===== config.mk =====
export PLATFORM = ihp-sg13g2
export DESIGN_NAME = mel_frame_buffer
export DESIGN_NICKNAME = d
export VERILOG_FILES = /design/src/rtl/mel_frame_buffer_pkg.sv /design/src/rtl/mel_frame_buffer_cdc_sync2.sv /design/src/rtl/mel_frame_buffer.sv
export SDC_FILE = /design/constraint.sdc
export NUM_CORES = 1
export LEC_CHECK = 0
export ABC_CLOCK_PERIOD_IN_PS = 3600
export BUFFER_PORTS_ARGS = -buffer_cell sg13g2_buf_2
export CAP_MARGIN = 20
export CORE_ASPECT_RATIO = 1.1
export CORE_UTILIZATION = 55
export DETAILED_ROUTE_END_ITERATION = 12
export GPL_TIMING_DRIVEN = 1
export PLACE_DENSITY = 0.86
export SLEW_MARGIN = 20
export SYNTH_ARGS = -nofsm -noshare
export SYNTH_HDL_FRONTEND = slang
export SYNTH_SLANG_ARGS = --single-unit
export TNS_END_PERCENT = 30

===== constraint.sdc =====
create_clock -name clk -period 3.6 [get_ports clk]
set_clock_uncertainty 0.15 [all_clocks]
set_input_delay 0.54 -clock clk [delete_from_list [all_inputs] [get_ports clk]]
set_output_delay 0.54 -clock clk [all_outputs]
set_load 0.005 [all_outputs]

===== src/rtl/mel_frame_buffer_pkg.sv =====
// Shared types and defaults for the mel spectrogram frame buffer.
// Tile layout is mel-major: element [m][f] sits at flat index m*frames+f.
package mel_frame_pkg;

  localparam int DATA_WIDTH         = 16;
  localparam int N_MELS             = 2;
  localparam int FIXED_FRAMES_FINAL = 4;

  typedef logic signed [DATA_WIDTH-1:0] sample_t;

  typedef enum logic {
    FILL = 1'b0,
    HOLD = 1'b1
  } mfb_state_e;

  function automatic int idx(input int m, input int f,
                             input int n_frames = FIXED_FRAMES_FINAL);
    return m * n_frames + f;
  endfunction

endpackage


===== src/rtl/mel_frame_buffer_cdc_sync2.sv =====
// Two-flop synchronizer for a single slow control bit; the reset value
// is chosen so the synchronized signal starts in its inactive level.
module cdc_sync2 #(
  parameter logic RST_VAL = 1'b1
) (
  input  logic clk,
  input  logic rst_n,
  input  logic d,
  output logic q
);

  logic meta;

  always_ff @(posedge clk or negedge rst_n) begin
    if (!rst_n) begin
      meta <= RST_VAL;
      q    <= RST_VAL;
    end else begin
      meta <= d;
      q    <= meta;
    end
  end

endmodule


===== src/rtl/mel_frame_buffer.sv =====
// Double-buffered mel tile collector feeding the SPI slave's parallel data_in.
// Optional macro MFB_SEQ_CNT_EN adds an 8-bit seq_cnt that counts bank swaps.
//
// Input handshake: a sample transfers on a rising clk edge where
// in_valid and in_ready are both high; in_valid may be raised at any time
// and in_ready does not depend on in_valid.
module mel_frame_buffer #(
  parameter int DATA_WIDTH         = mel_frame_pkg::DATA_WIDTH,
  parameter int N_MELS             = mel_frame_pkg::N_MELS,
  parameter int FIXED_FRAMES_FINAL = mel_frame_pkg::FIXED_FRAMES_FINAL
) (
  input  logic                                          clk,
  input  logic                                          rst_n,
  input  logic                                          in_valid,
  output logic                                          in_ready,
  input  logic signed [DATA_WIDTH-1:0]                  in_data,
  input  logic                                          flush,
  input  logic                                          cs_n,
  output logic [N_MELS*FIXED_FRAMES_FINAL*DATA_WIDTH-1:0] data_out,
  output logic                                          frame_avail
`ifdef MFB_SEQ_CNT_EN
  ,
  output logic [7:0]                                    seq_cnt
`endif
);

  import mel_frame_pkg::*;

  localparam int NE = N_MELS * FIXED_FRAMES_FINAL;
  localparam int MW = (N_MELS > 1) ? $clog2(N_MELS) : 1;
  localparam int FW = (FIXED_FRAMES_FINAL > 1) ? $clog2(FIXED_FRAMES_FINAL) : 1;
  localparam int AW = (NE > 1) ? $clog2(NE) : 1;
  localparam logic [MW-1:0] MEL_LAST = MW'(N_MELS - 1);
  localparam logic [FW-1:0] FRM_LAST = FW'(FIXED_FRAMES_FINAL - 1);

  mfb_state_e state, state_nxt;

  logic [MW-1:0]         mel_idx;
  logic [FW-1:0]         frm_idx;
  logic [AW-1:0]         wr_addr;
  logic                  wr_sel;
  logic [DATA_WIDTH-1:0] bank0 [NE];
  logic [DATA_WIDTH-1:0] bank1 [NE];

  logic cs_s, cs_q, cs_idle, read_start;
  logic accept, last_acc, wr_en, swap;

  cdc_sync2 #(.RST_VAL(1'b1)) u_cs_sync (
    .clk   (clk),
    .rst_n (rst_n),
    .d     (cs_n),
    .q     (cs_s)
  );

  always_ff @(posedge clk or negedge rst_n) begin
    if (!rst_n) cs_q <= 1'b1;
    else        cs_q <= cs_s;
  end

  assign cs_idle    = cs_s;
  assign read_start = cs_q & ~cs_s;

  assign accept   = in_valid & in_ready;
  assign last_acc = accept & (mel_idx == MEL_LAST) & (frm_idx == FRM_LAST);
  assign wr_en    = accept & ~flush;
  assign wr_addr  = AW'(idx(int'(mel_idx), int'(frm_idx), FIXED_FRAMES_FINAL));

  // FSM: state register
  always_ff @(posedge clk or negedge rst_n) begin
    if (!rst_n) state <= FILL;
    else        state <= state_nxt;
  end

  // FSM: next state
  always_comb begin
    state_nxt = state;
    case (state)
      FILL: if (!flush && last_acc && !cs_idle) state_nxt = HOLD;
      HOLD: if (flush || cs_idle) state_nxt = FILL;
      default: state_nxt = FILL;
    endcase
  end

  // FSM: outputs; a swap requires a synchronized idle bus so no read is torn
  always_comb begin
    in_ready = 1'b0;
    swap     = 1'b0;
    case (state)
      FILL: begin
        in_ready = 1'b1;
        swap     = ~flush & last_acc & cs_idle;
      end
      HOLD: swap = ~flush & cs_idle;
      default: ;
    endcase
  end

  // Arrival is frame-major, storage mel-major: indices walk mels fastest.
  always_ff @(posedge clk or negedge rst_n) begin
    if (!rst_n) begin
      mel_idx <= '0;
      frm_idx <= '0;
    end else if (flush || last_acc) begin
      mel_idx <= '0;
      frm_idx <= '0;
    end else if (accept) begin
      if (mel_idx == MEL_LAST) begin
        mel_idx <= '0;
        frm_idx <= frm_idx + 1'b1;
      end else begin
        mel_idx <= mel_idx + 1'b1;
      end
    end
  end

  always_ff @(posedge clk or negedge rst_n) begin
    if (!rst_n) begin
      for (int i = 0; i < NE; i++) begin
        bank0[i] <= '0;
        bank1[i] <= '0;
      end
    end else if (wr_en) begin
      if (wr_sel) bank1[wr_addr] <= in_data;
      else        bank0[wr_addr] <= in_data;
    end
  end

  always_ff @(posedge clk or negedge rst_n) begin
    if (!rst_n) begin
      wr_sel      <= 1'b0;
      frame_avail <= 1'b0;
    end else begin
      if (swap) wr_sel <= ~wr_sel;
      if (swap)            frame_avail <= 1'b1;
      else if (read_start) frame_avail <= 1'b0;
    end
  end

`ifdef MFB_SEQ_CNT_EN
  always_ff @(posedge clk or negedge rst_n) begin
    if (!rst_n)    seq_cnt <= '0;
    else if (swap) seq_cnt <= seq_cnt + 8'd1;
  end
`endif

  // Read bank is whichever bank is not being written.
  always_comb begin
    data_out = '0;
    for (int i = 0; i < NE; i++) begin
      data_out[i*DATA_WIDTH +: DATA_WIDTH] = wr_sel ? bank0[i] : bank1[i];
    end
  end

endmodule


===== ihp-sg13g2_excerpts/config.mk =====
# Some lines of ihp-sg13g2/config.mk
# The design's config.mk overrides what is set with ?=.
export DONT_USE_CELLS += \
sg13g2_lgcp_1 \
sg13g2_sighold \
sg13g2_slgcp_1 \
sg13g2_dfrbp_2
export IO_PLACER_V ?= Metal2
export IO_PLACER_H ?= Metal3
export CORE_MARGIN ?= 17.5
export PLACE_DENSITY ?= 0.65
export MIN_ROUTING_LAYER    ?= Metal2
export MAX_ROUTING_LAYER    ?= Metal5

===== ihp-sg13g2_excerpts/tech.lef =====
# Some lines of ihp-sg13g2/lef/sg13g2_tech.lef
LAYER Metal2
  TYPE ROUTING ;
  DIRECTION VERTICAL ;
  PITCH 0.48 ;
  WIDTH 0.20 ;
END Metal2
LAYER Metal3
  TYPE ROUTING ;
  DIRECTION HORIZONTAL ;
  PITCH 0.42 ;
  WIDTH 0.20 ;
END Metal3
LAYER Metal4
  TYPE ROUTING ;
  DIRECTION VERTICAL ;
  PITCH 0.48 ;
  WIDTH 0.20 ;
END Metal4
LAYER Metal5
  TYPE ROUTING ;
  DIRECTION HORIZONTAL ;
  PITCH 0.42 ;
  WIDTH 0.20 ;
END Metal5
# Some lines of ihp-sg13g2/lef/sg13g2_stdcell.lef
SITE CoreSite
  CLASS CORE ;
  SIZE 0.48 BY 3.78 ;
END CoreSite

===== ihp-sg13g2_excerpts/setRC.tcl =====
# Some lines of ihp-sg13g2/setRC.tcl
# Resistance in kohm and capacitance in pF, per um of wire. Final timing uses extracted values instead.
set_layer_rc -layer Metal2 -resistance 2.53519E-03 -capacitance 1.69121E-04
set_layer_rc -layer Metal3 -resistance 1.54329E-03 -capacitance 1.82832E-04
set_layer_rc -layer Metal4 -resistance 6.31424E-04 -capacitance 1.66454E-04
set_layer_rc -layer Metal5 -resistance 6.84051E-04 -capacitance 8.57431E-05
set_wire_rc -signal -resistance 2.07259E-03 -capacitance 1.73072E-04
set_wire_rc -clock -resistance 2.48603E-03 -capacitance 1.44812E-04

===== ihp-sg13g2_excerpts/cells.lib =====
/* An excerpt, not the whole library; the values are those that the flow read. Cells: for some kinds
   of gate, the type with the most total area after synthesis (run 1). It also covers part of the
   worst setup path after layout (run 1). Some of that path's arcs have their delay table, with only
   the index points near the path's slews and loads. Where several tables fit an arc's edges, the
   slowest sets its delay; tables that set no delay on this path are left out. Other cells,
   attributes and tables are omitted. */
/* ihp-sg13g2/lib/sg13g2_stdcell_typ_1p20V_25C.lib */
library (sg13g2_stdcell_typ_1p20V_25C) {
  delay_model : table_lookup;
  capacitive_load_unit (1,pf);
  leakage_power_unit : "1pW";
  time_unit : "1ns";
  voltage_unit : "1V";
  input_threshold_pct_fall : 50;
  input_threshold_pct_rise : 50;
  nom_temperature : 25;
  nom_voltage : 1.2;
  output_threshold_pct_fall : 50;
  output_threshold_pct_rise : 50;
  slew_lower_threshold_pct_fall : 20;
  slew_lower_threshold_pct_rise : 20;
  slew_upper_threshold_pct_fall : 80;
  slew_upper_threshold_pct_rise : 80;
  operating_conditions (sg13g2_stdcell_typ_1p20V_25C) {
    process : 1;
    temperature : 25;
    voltage : 1.2;
  }
  lu_table_template (TIMING_DELAY_7x7ds1) {
    variable_1 : input_net_transition;
    variable_2 : total_output_net_capacitance;
  }
  cell (sg13g2_buf_1) {
    area : 7.2576;
    pin (X) {
      direction : "output";
      function : "A";
      max_capacitance : 0.3;
      timing () {
        related_pin : "A";
        timing_sense : positive_unate;
        timing_type : combinational;
        cell_rise (TIMING_DELAY_7x7ds1) {
          index_1 ("0.0966, 0.174, 0.3294");
          index_2 ("0.0234, 0.039, 0.0648");
          values ( \
            "0.149228, 0.192875, 0.26469", \
            "0.170779, 0.214343, 0.286279", \
            "0.202704, 0.246186, 0.317797" \
          );
        }
      }
    }
    pin (A) {
      direction : "input";
      capacitance : 0.00226339;
    }
  }
  cell (sg13g2_buf_2) {
    area : 9.072;
    pin (X) {
      direction : "output";
      function : "A";
      max_capacitance : 0.6;
      timing () {
        related_pin : "A";
        timing_sense : positive_unate;
        timing_type : combinational;
        cell_fall (TIMING_DELAY_7x7ds1) {
          index_1 ("0.0186, 0.0966");
          index_2 ("0.001, 0.0468");
          values ( \
            "0.0610477, 0.122568", \
            "0.0973287, 0.160149" \
          );
        }
      }
    }
    pin (A) {
      direction : "input";
      capacitance : 0.00261926;
    }
  }
  cell (sg13g2_buf_8) {
    area : 23.5872;
    cell_leakage_power : 692.69;
    pin (X) {
      direction : "output";
      function : "A";
      max_capacitance : 2.4;
    }
    pin (A) {
      direction : "input";
      capacitance : 0.00856578;
    }
  }
  cell (sg13g2_dfrbpq_1) {
    area : 48.9888;
    cell_leakage_power : 510.516;
    pin (Q) {
      direction : "output";
      function : "IQ";
      max_capacitance : 0.3;
      timing () {
        related_pin : "CLK";
        timing_sense : non_unate;
        timing_type : rising_edge;
        cell_rise (TIMING_DELAY_7x7ds1) {
          index_1 ("0.0186, 0.0966");
          index_2 ("0.039, 0.0648, 0.108");
          values ( \
            "0.264872, 0.336742, 0.456284", \
            "0.303134, 0.374646, 0.494267" \
          );
        }
      }
    }
    pin (CLK) {
      direction : "input";
      capacitance : 0.00276968;
    }
    pin (D) {
      direction : "input";
      capacitance : 0.00141962;
    }
    pin (RESET_B) {
      direction : "input";
      capacitance : 0.00508666;
    }
    ff (IQ,IQN) {
      clear : "RESET_B'";
      clocked_on : "CLK";
      next_state : "D";
    }
  }
  cell (sg13g2_mux2_1) {
    area : 18.144;
    cell_leakage_power : 246.339;
    pin (X) {
      direction : "output";
      function : "(!S*A0)+(S*A1)";
      max_capacitance : 0.3;
      timing () {
        related_pin : "S";
        timing_sense : negative_unate;
        timing_type : combinational;
        when : "(A0 * !A1)";
        cell_fall (TIMING_DELAY_7x7ds1) {
          index_1 ("0.174, 0.3294, 0.6408");
          index_2 ("0.001, 0.0234, 0.039");
          values ( \
            "0.193266, 0.259153, 0.295551", \
            "0.223782, 0.289763, 0.326061", \
            "0.268417, 0.334422, 0.370815" \
          );
        }
      }
    }
    pin (A0) {
      direction : "input";
      capacitance : 0.00278055;
    }
    pin (A1) {
      direction : "input";
      capacitance : 0.00288461;
    }
    pin (S) {
      direction : "input";
      capacitance : 0.00505031;
    }
  }
}

# Use of the excerpt's cells after synthesis (run 1)
# synth_cell_usage
lib_cell,count,area_um2
dfrbpq_1,265,12982.0
mux2_1,378,6858.4
buf_8,25,589.7
buf_1,34,246.8
buf_2,12,108.9
types not in the excerpt (21),71,1132.2
all cells,785,21918.0

# Cell delays on the worst setup path of the routed design (run 1)
# Loads are pin plus wire capacitance. Wire resistance can move a delay away from a plain table lookup.
# layout_launch
path_kind,reg2out
launch_clk_at_ns,0.3057
# layout_arcs
lib_cell,pins,edges,input_wire_delay_ns,input_slew_ns,fanout,output_load_pF,cell_delay_ns
dfrbpq_1,CLK to Q,rise to rise,0.0000,0.0252,8,0.0407,0.2725
buf_1,A to X,rise to rise,0.0002,0.1698,8,0.0429,0.2236
buf_1,A to X,rise to rise,0.0007,0.1801,8,0.0589,0.2699
buf_1,A to X,rise to rise,0.0018,0.2442,7,0.0443,0.2428
buf_1,A to X,rise to rise,0.0004,0.1859,8,0.0566,0.2650
mux2_1,S to X,rise to fall,0.0014,0.2349,1,0.0177,0.2542
buf_2,A to X,fall to fall,0.0005,0.0788,1,0.0076,0.0980
# layout_path_end
t_arrival_ns,1.9369
required_ns,2.9100
slack_ns,0.9731

==> summary.md, run 1 <==
| Metric | Value |
|---|---|
| Worst Setup SP | wr_sel |
| Hold Startpoint | u_cs_sync.meta |
| Worst Tran Pin Value | 0.558 ns |
| Net count, final | 1047 |
| DP HPWL | 29100 microns |
| Share of layout cells above drive strength 1 | 21.5% |
| Final ANT Viol Nets | 0 |
| CTS resizes | 0 |
| WP data required | 2.91 ns |
| Routability congestion estimate | 0.510 |
| Critical Path Start Type | register |
| CP arrival | 1.94 ns |
| Clock Latency Late Sink | 0.31 ns |
| Drt drc | 0 |
| First-pass GRT wire length | 58800 microns |
| DRT Wirelength | 39200 microns |
| Initial antenna violation count | 0 |
| Ys flop type | dfrbpq_1 |
| Setup crit end kind | output pin |
| Non-filler cells, final | 1032 |
| Ports | 151 |
| Final Setup Violations | 0 |
| Crit-path max FO | 8 |
| Final period util | 73.0% |
| Via/cell ratio | 6.58 |
| Period minus WS final | 2.63 ns |
| N_diodes | 0 |
| Smallest hold slack | 0.0444 ns |
| Fin worst setup slack | 0.973 ns |
| Clock buffer depth | 3 |
| Inst Count DP | 981 |
| CTS Buf Count | 43 |
| WL/cell | 37.9 microns |
| Top-count cell post-synth | mux2_1 |
| Post-synthesis sequential area ratio | 59.2% |
| Hold_buf cts | 0 |
| Area Overhead vs Synth | 13.9% |
| RSZ-0062 raised after global routing | no |
| Static leakage | 1120 nW |
| Most frequent cells after synthesis | 378 x mux2_1, 265 x dfrbpq_1, 34 x buf_1 |
| Max-fanout violation count | 0 |
| Buffers on Ports | 150 |
| Area share of the largest cell type after synthesis | 59.2% |
| Max cap viols | 0 |
| Rel. slew slack | 77.7% |
| Root Driver | buf_8 |
| Well Taps | 0 |
| Vias in the first global route | 7661 |
| Placed instance area | 22900 sq um |
| Hold Vio Cnt, Final | 0 |
| Pre-CTS WS | 1.29 ns |
| Final Power | 8.16 mW |
| Critical path class | reg -> out |
| Syn nets | 806 |
| Fin util | 63.3% |
| Pwr Density | 327 nW/um^2 |
| Clk sinks | 265 |
| Outcome | complete, no violations |
| Worst hold path class | reg -> reg |
| Chip width | 225 microns |
| Gr ovfl total | 0 |
| Iteration-0 DRC Markers | 306 |
| Largest net degree at the start of global routing | 9 |
| Initial Util | 55.6% |
| Finished Cell Area | 25000 sq um |
| Slew Limit Fails | 0 |
| Max VDD drop | 4.09 mV |
| Std cell rows | 55 |
| YS warnings | 1 |
| TritonRoute pass-1 iters | 4 |
| Die ar. | 55100 sq um |
| # fillers | 1689 |
| Vias | 6788 |
| Syn Area/Cell | 27.9 sq um |
| Flops & latches, synth | 265 |
| Clock slew at reported path FFs | 0.03 ns |
| Placeable Area | 39400 sq um |
| CTS HTree Levels | 3 |
| R2R setup slack | 1.62 ns |
| Die outline height | 244 microns |
| Max Clk Rate | 381 MHz |
| Area contributors post-synth | dfrbpq_1 59%, mux2_1 31%, buf_8 2.7% |
| GRT Overall Usage | 9.34% |
| FF-to-FF Start | mel_idx |
| CTS tree | done |
| Setup bufs post-CTS | 0 |
| Setup TNS | 0 ns |
| Synth cell types | 26 |
| Synth Instances | 785 |
| Area leader, netlist | dfrbpq_1 |
| Mapped cell area | 21900 sq um |
-- routing by layer --
layer | GRT usage (%) | wire length, microns | vias to the layer above
Metal1 | - | - | 3481
Metal3 | 14.5 | 17100 | 61
Metal5 | 0 | 11 | -
Metal4 | 0 | 425 | 2
Metal2 | 24.0 | 21700 | 3244
-- worst max-delay path, cell delays in order, from the launching register on --
cell and delay, ns:
dfrbpq_1 0.27, buf_1 0.22, buf_1 0.27, buf_1 0.24, buf_1 0.26, mux2_1 0.25
buf_2 0.10
-- layout make-up --
cell class / instances / area (sq um) / area share (%)
sequential: 265 / 13000 / 52.0
multi-input combinational: 430 / 7570 / 30.3
timing repair buffer: 282 / 2320 / 9.29
clock buffer: 50 / 2070 / 8.30
inverter: 4 / 21.8 / 0.0872
clock inverter: 1 / 5.44 / 0.0218
-- state kept, by name, indices dropped and copies added, names as in the netlist --
| name | flops |
|---|---|
| frm_idx | 2 |
| frame_avail | 1 |
| bank0 | 128 |
| cs_q | 1 |
| state | 1 |
| wr_sel | 1 |
| u_cs_sync.q | 1 |
| bank1 | 128 |
| mel_idx | 1 |
| u_cs_sync.meta | 1 |
-- cell families (layout without fill, tap and decap cells) --
family,Yosys count,count (layout),synth area share (%)
mux,384,384,31.8
flops,265,265,59.2
buf+inv,90,337,6.25
simple gates,38,38,2.26
compound gates,5,5,0.224
xor+xnor,3,3,0.199
-- path summary, 6_finish.rpt --
kind | to | depth (start not counted)
min in group asynchronous | bank1[69] | 2
worst max-delay path | data_out[52] | 6
max in group asynchronous | bank0[27] | 5
worst min register to register | u_cs_sync.q | 0
worst min-delay path | u_cs_sync.q | 0
worst max register to register | bank1[10] | 5
-- placed cells by master, fill, tap and decap left out --
cell,count
nand2b_1,3
mux2_1,378
nand2_1,2
nand2b_2,2
or3_1,1
nor3_2,7
buf_1,132
nor4_2,6
a21oi_1,2
a21o_1,1
nand4_1,3
buf_2,150
o21ai_1,2
nand3_1,3
dfrbpq_1,265
buf_8,9
nor2b_2,1
inv_1,5
mux2_2,6
or2_1,2
nand3b_1,3
buf_16,41
nor2b_1,1
nor2_1,4
xnor2_1,3
-- power by group --
group          switching, mW  internal, mW
clock network          0.884          1.83
registers              0.150          4.54
logic                  0.293         0.455
(Power assumes the default switching activity.)
==> run 2: changes to the inputs <==
- ABC_AREA: default -> 1
- ABC_CLOCK_PERIOD_IN_PS: 3600 -> 2630
- PLACE_DENSITY: 0.86 -> 0.85
- clock period: 3.6 -> 2.63 ns (I/O delays scaled with it)
==> summary.md, run 2 <==
| Metric | Value |
|---|---|
| Area leader, netlist | dfrbpq_1 |
| Placeable Area | 39700 sq um |
| Static leakage | 1090 nW |
| Hold Vio Cnt, Final | 0 |
| Period minus WS final | 2.31 ns |
| Hold_buf cts | 0 |
| Root Driver | buf_8 |
| Max Clk Rate | 432 MHz |
| Buffers on Ports | 150 |
| Critical path class | reg -> out |
| Flops & latches, synth | 265 |
| Area share of the largest cell type after synthesis | 58.5% |
| Outcome | complete, no violations |
| Critical Path Start Type | register |
| Smallest hold slack | 0.0419 ns |
| Die ar. | 55600 sq um |
| First-pass GRT wire length | 65800 microns |
| Area Overhead vs Synth | 14.0% |
| Setup bufs post-CTS | 0 |
| CTS Buf Count | 43 |
| Max VDD drop | 5.14 mV |
| Synth Instances | 1060 |
| Slew Limit Fails | 0 |
| Vias in the first global route | 8826 |
| Fin util | 63.7% |
| RSZ-0062 raised after global routing | no |
| Pwr Density | 398 nW/um^2 |
| # fillers | 1840 |
| Routability congestion estimate | 0.503 |
| Initial antenna violation count | 0 |
| Initial Util | 55.8% |
| Most common cell after layout, fill and taps aside | dfrbpq_1 |
| Syn Area/Cell | 20.9 sq um |
| Area contributors post-synth | dfrbpq_1 59%, o21ai_1 11%, mux2_1 10% |
| Clock slew at reported path FFs | 0.02 ns |
| Largest registers | bank0: 128 flops, bank1: 128 flops, frm_idx: 2 flops |
| Most frequent cells after synthesis | 265 x dfrbpq_1, 258 x o21ai_1, 144 x nand2_2 |
| Synth cell types | 21 |
| Net count, final | 1360 |
| Vias | 8624 |
| Setup crit end kind | output pin |
| CTS HTree Levels | 3 |
| Clock Latency Late Sink | 0.30 ns |
| N_diodes | 0 |
| WL/cell | 32.5 microns |
| Gr ovfl total | 0 |
| Well Taps | 0 |
| Crit-path max FO | 8 |
| TritonRoute pass-1 iters | 5 |
| Post-synthesis sequential area ratio | 58.5% |
| GRT Overall Usage | 10.2% |
| Std cell rows | 55 |
| Mapped cell area | 22200 sq um |
| Final Setup Violations | 0 |
| Top-count cell post-synth | dfrbpq_1 |
| Syn nets | 1081 |
| CP arrival | 1.77 ns |
| YS warnings | 1 |
| DP HPWL | 32600 microns |
| Final period util | 87.9% |
| Die outline height | 246 microns |
| Largest net degree at the start of global routing | 9 |
| Max-fanout violation count | 0 |
| Clock buffer depth | 3 |
| CTS tree | done |
| Ports | 151 |
| Worst Tran Pin Value | 0.505 ns |
| Max cap viols | 0 |
| Setup TNS | 0 ns |
| DRT Wirelength | 43700 microns |
| Via/cell ratio | 6.41 |
| Worst hold path class | reg -> reg |
| Share of layout cells above drive strength 1 | 27.1% |
| Clk sinks | 265 |
| Most frequent cells in the layout | 265 x dfrbpq_1, 258 x o21ai_1, 162 x buf_1, 155 x buf_2, 144 x nand2_2 |
| Ys flop type | dfrbpq_1 |
| Drt drc | 0 |
| Rel. slew slack | 79.8% |
| Iteration-0 DRC Markers | 500 |
| Chip width | 226 microns |
| CTS resizes | 0 |
| Final ANT Viol Nets | 0 |
| WP data required | 2.09 ns |
[run 2: kinds of logic (layout without fill, tap and decap cells)]
group	Yosys count	in the layout	synth area share [%]
and+or+nand+nor	295	295	12.4
DFF	265	265	58.5
AOI/OAI and AO/OA	262	262	10.7
muxes	128	128	10.5
buffers and inverters	110	395	7.84
[run 2: worst paths after layout]
kind | start | to | slack, ns | cells past startpoint
max in group asynchronous | rst_n | bank1[84] | 1.38 | 4
worst max register to register | wr_sel | bank0[28] | 0.68 | 6
worst max-delay path | wr_sel | data_out[38] | 0.32 | 6
min in group asynchronous | rst_n | bank0[5] | 0.20 | 1
worst min-delay path | u_cs_sync.meta | u_cs_sync.q | 0.04 | 0
worst min register to register | u_cs_sync.meta | u_cs_sync.q | 0.04 | 0
[run 2: report_power, final]
part	internal, mW	switching, mW
Clock	2.51	1.22
Sequential	5.84	0.114
Combinational	0.143	0.239
Total	8.49	1.57
[run 2: per-layer routing]
metal   share of wire [%]  global-route usage [%]  up-vias  wire length [microns]
Metal5                  0                       0        -                      0
Metal4                2.1                   0.140        0                    929
Metal3                 43                    15.6      165                  19000
Metal2                 54                    26.0     4111                  23800
Metal1                  -                       -     4348                      -
[run 2: stage by stage]
step                      instances  cell area, sq um  setup WS [ns]  total power, mW
after floorplan                1060             22200           1.35             6.19
after global placement         1294             23200          0.645             6.35
after detailed placement       1294             23200          0.594             6.37
after CTS                      1345             25300          0.322             10.1
after global routing           1345             25300          0.200             10.3
final                          1345             25300          0.317             10.1
[run 2: area by class of cell]
class | count | area (sq um) | area share, %
Clock buffer | 50 | 2070 | 8.19
Clock inverter | 1 | 5.44 | 0.0215
Sequential cell | 265 | 13000 | 51.3
Multi-Input combinational cell | 685 | 7460 | 29.5
Inverter | 26 | 180 | 0.710
Timing Repair Buffer | 318 | 2600 | 10.3
[run 2: worst max-delay path, stage by stage, from the launching register on]
cell      delay (ns)
dfrbpq_1        0.30
buf_2           0.19
buf_1           0.16
buf_1           0.25
buf_1           0.26
mux2_1          0.22
buf_2           0.08
==> run 3: changes to the inputs <==
- BUFFER_PORTS_ARGS: -buffer_cell sg13g2_buf_2 -> -buffer_cell sg13g2_buf_4
==> summary.md, run 3 (synthesis gave the netlist of run 2 again) <==
| Metric | Value |
|---|---|
| Std cell rows | 55 |
| Gr ovfl total | 0 |
| Worst Tran Pin Value | 0.413 ns |
| Clk sinks | 265 |
| Clock slew at reported path FFs | 0.03 ns |
| Net count, final | 1360 |
| Placeable Area | 39700 sq um |
| Root Driver | buf_8 |
| Clock Latency Late Sink | 0.30 ns |
| Wl on Metal2 | 24000 microns |
| Setup bufs post-CTS | 0 |
| CTS tree | done |
| Slew Limit Fails | 0 |
| Routability congestion estimate | 0.499 |
| Iteration-0 DRC Markers | 545 |
| Ports | 151 |
| Hold Vio Cnt, Final | 0 |
| WL/cell | 32.6 microns |
| Hold_buf cts | 0 |
| Worst Setup SP | wr_sel |
| Clock buffer depth | 3 |
| Via/cell ratio | 6.47 |
| N_diodes | 0 |
| Top layer in use | Metal5 |
| CTS HTree Levels | 3 |
| CP arrival | 1.65 ns |
| Rel. slew slack | 83.5% |
| Routed wire length on Metal3 | 18900 microns |
| Initial Util | 55.8% |
| Critical Path Start Type | register |
| DRT Wirelength | 43900 microns |
| Crit-path max FO | 8 |
| Vias in the first global route | 8885 |
| Area Overhead vs Synth | 17.7% |
| Max-fanout violation count | 0 |
| First-pass GRT wire length | 66400 microns |
| Max cap viols | 0 |
| Buffers on Ports | 150 |
| GRT Overall Usage | 10.3% |
| TritonRoute pass-1 iters | 5 |
| Largest registers | bank0: 128 flops, bank1: 128 flops, frm_idx: 2 flops |
| Max Clk Rate | 455 MHz |
| Initial antenna violation count | 0 |
| Chip width | 226 microns |
| Final ANT Viol Nets | 0 |
| DR WL Metal4 | 984 microns |
| Drt drc | 0 |
| Worst hold path class | reg -> reg |
| Well Taps | 0 |
| Period minus WS final | 2.20 ns |
| Max VDD drop | 9.85 mV |
| DP HPWL | 32900 microns |
| Share of layout cells above drive strength 1 | 26.8% |
| Most common cell after layout, fill and taps aside | dfrbpq_1 |
| WP data required | 2.09 ns |
| Die ar. | 55600 sq um |
| Die outline height | 246 microns |
| Final period util | 83.6% |
| Final Setup Violations | 0 |
| CTS Buf Count | 43 |
| Outcome | complete, no violations |
| FF-to-FF Start | wr_sel |
| Most frequent cells in the layout | 265 x dfrbpq_1, 258 x o21ai_1, 166 x buf_1, 150 x buf_4, 144 x nand2_2 |
| CTS resizes | 0 |
| RSZ-0062 raised after global routing | no |
| Setup TNS | 0 ns |
| Fin util | 65.7% |
| Hold Startpoint | u_cs_sync.meta |
| Setup crit end kind | output pin |
| Pwr Density | 386 nW/um^2 |
| Largest net degree at the start of global routing | 9 |
| Critical path class | reg -> out |
| Vias | 8696 |
| Static leakage | 1070 nW |
-- run 3: where the power goes --
part / internal (mW) / switching [mW]
Combinational: 0.155 / 0.243
Sequential: 5.84 / 0.115
Clock: 2.51 / 1.20
Total: 8.50 / 1.56
-- run 3: metrics by stage --
step / power, mW / instances / cell area [sq um] / hold WS, ns / setup slack, ns
after CTS: 10.1 / 1345 / 26100 / 0.0433 / 0.411
after global routing: 10.3 / 1345 / 26100 / 0.0351 / 0.309
after detailed placement: 6.39 / 1294 / 24000 / 0.0362 / 0.741
final: 10.1 / 1345 / 26100 / 0.0419 / 0.433
after floorplan: 6.19 / 1060 / 22200 / 0.0336 / 1.35
after global placement: 6.36 / 1294 / 24000 / 0.0343 / 0.773
-- run 3: layer usage --
layer / vias up / track usage, %
Metal2: 4153 / 26.6
Metal4: 2 / 0
Metal1: 4354 / -
Metal3: 187 / 15.5
Metal5: - / 0
-- run 3: area by class of cell --
type | instances | area (sq um)
Fill cell | 1796 | 13600
Sequential cell | 265 | 13000
Multi-Input combinational cell | 685 | 7460
Timing Repair Buffer | 318 | 3400
Clock buffer | 50 | 2070
Inverter | 26 | 180
Clock inverter | 1 | 5.44
-- run 3: worst max-delay path, stage by stage (launching register included) --
cell and delay (ns):
dfrbpq_1 0.25, buf_1 0.25, buf_1 0.26, buf_1 0.27, mux2_1 0.24, buf_4 0.09
-- run 3: final timing paths --
check | depth (start not counted) | end | slack (ns)
max reg2reg | 6 | bank0[90] | 0.77
min in group asynchronous | 1 | bank1[42] | 0.17
max | 5 | data_out[90] | 0.43
max in group asynchronous | 5 | bank1[74] | 1.34
min reg2reg | 0 | u_cs_sync.q | 0.04
min | 0 | u_cs_sync.q | 0.04
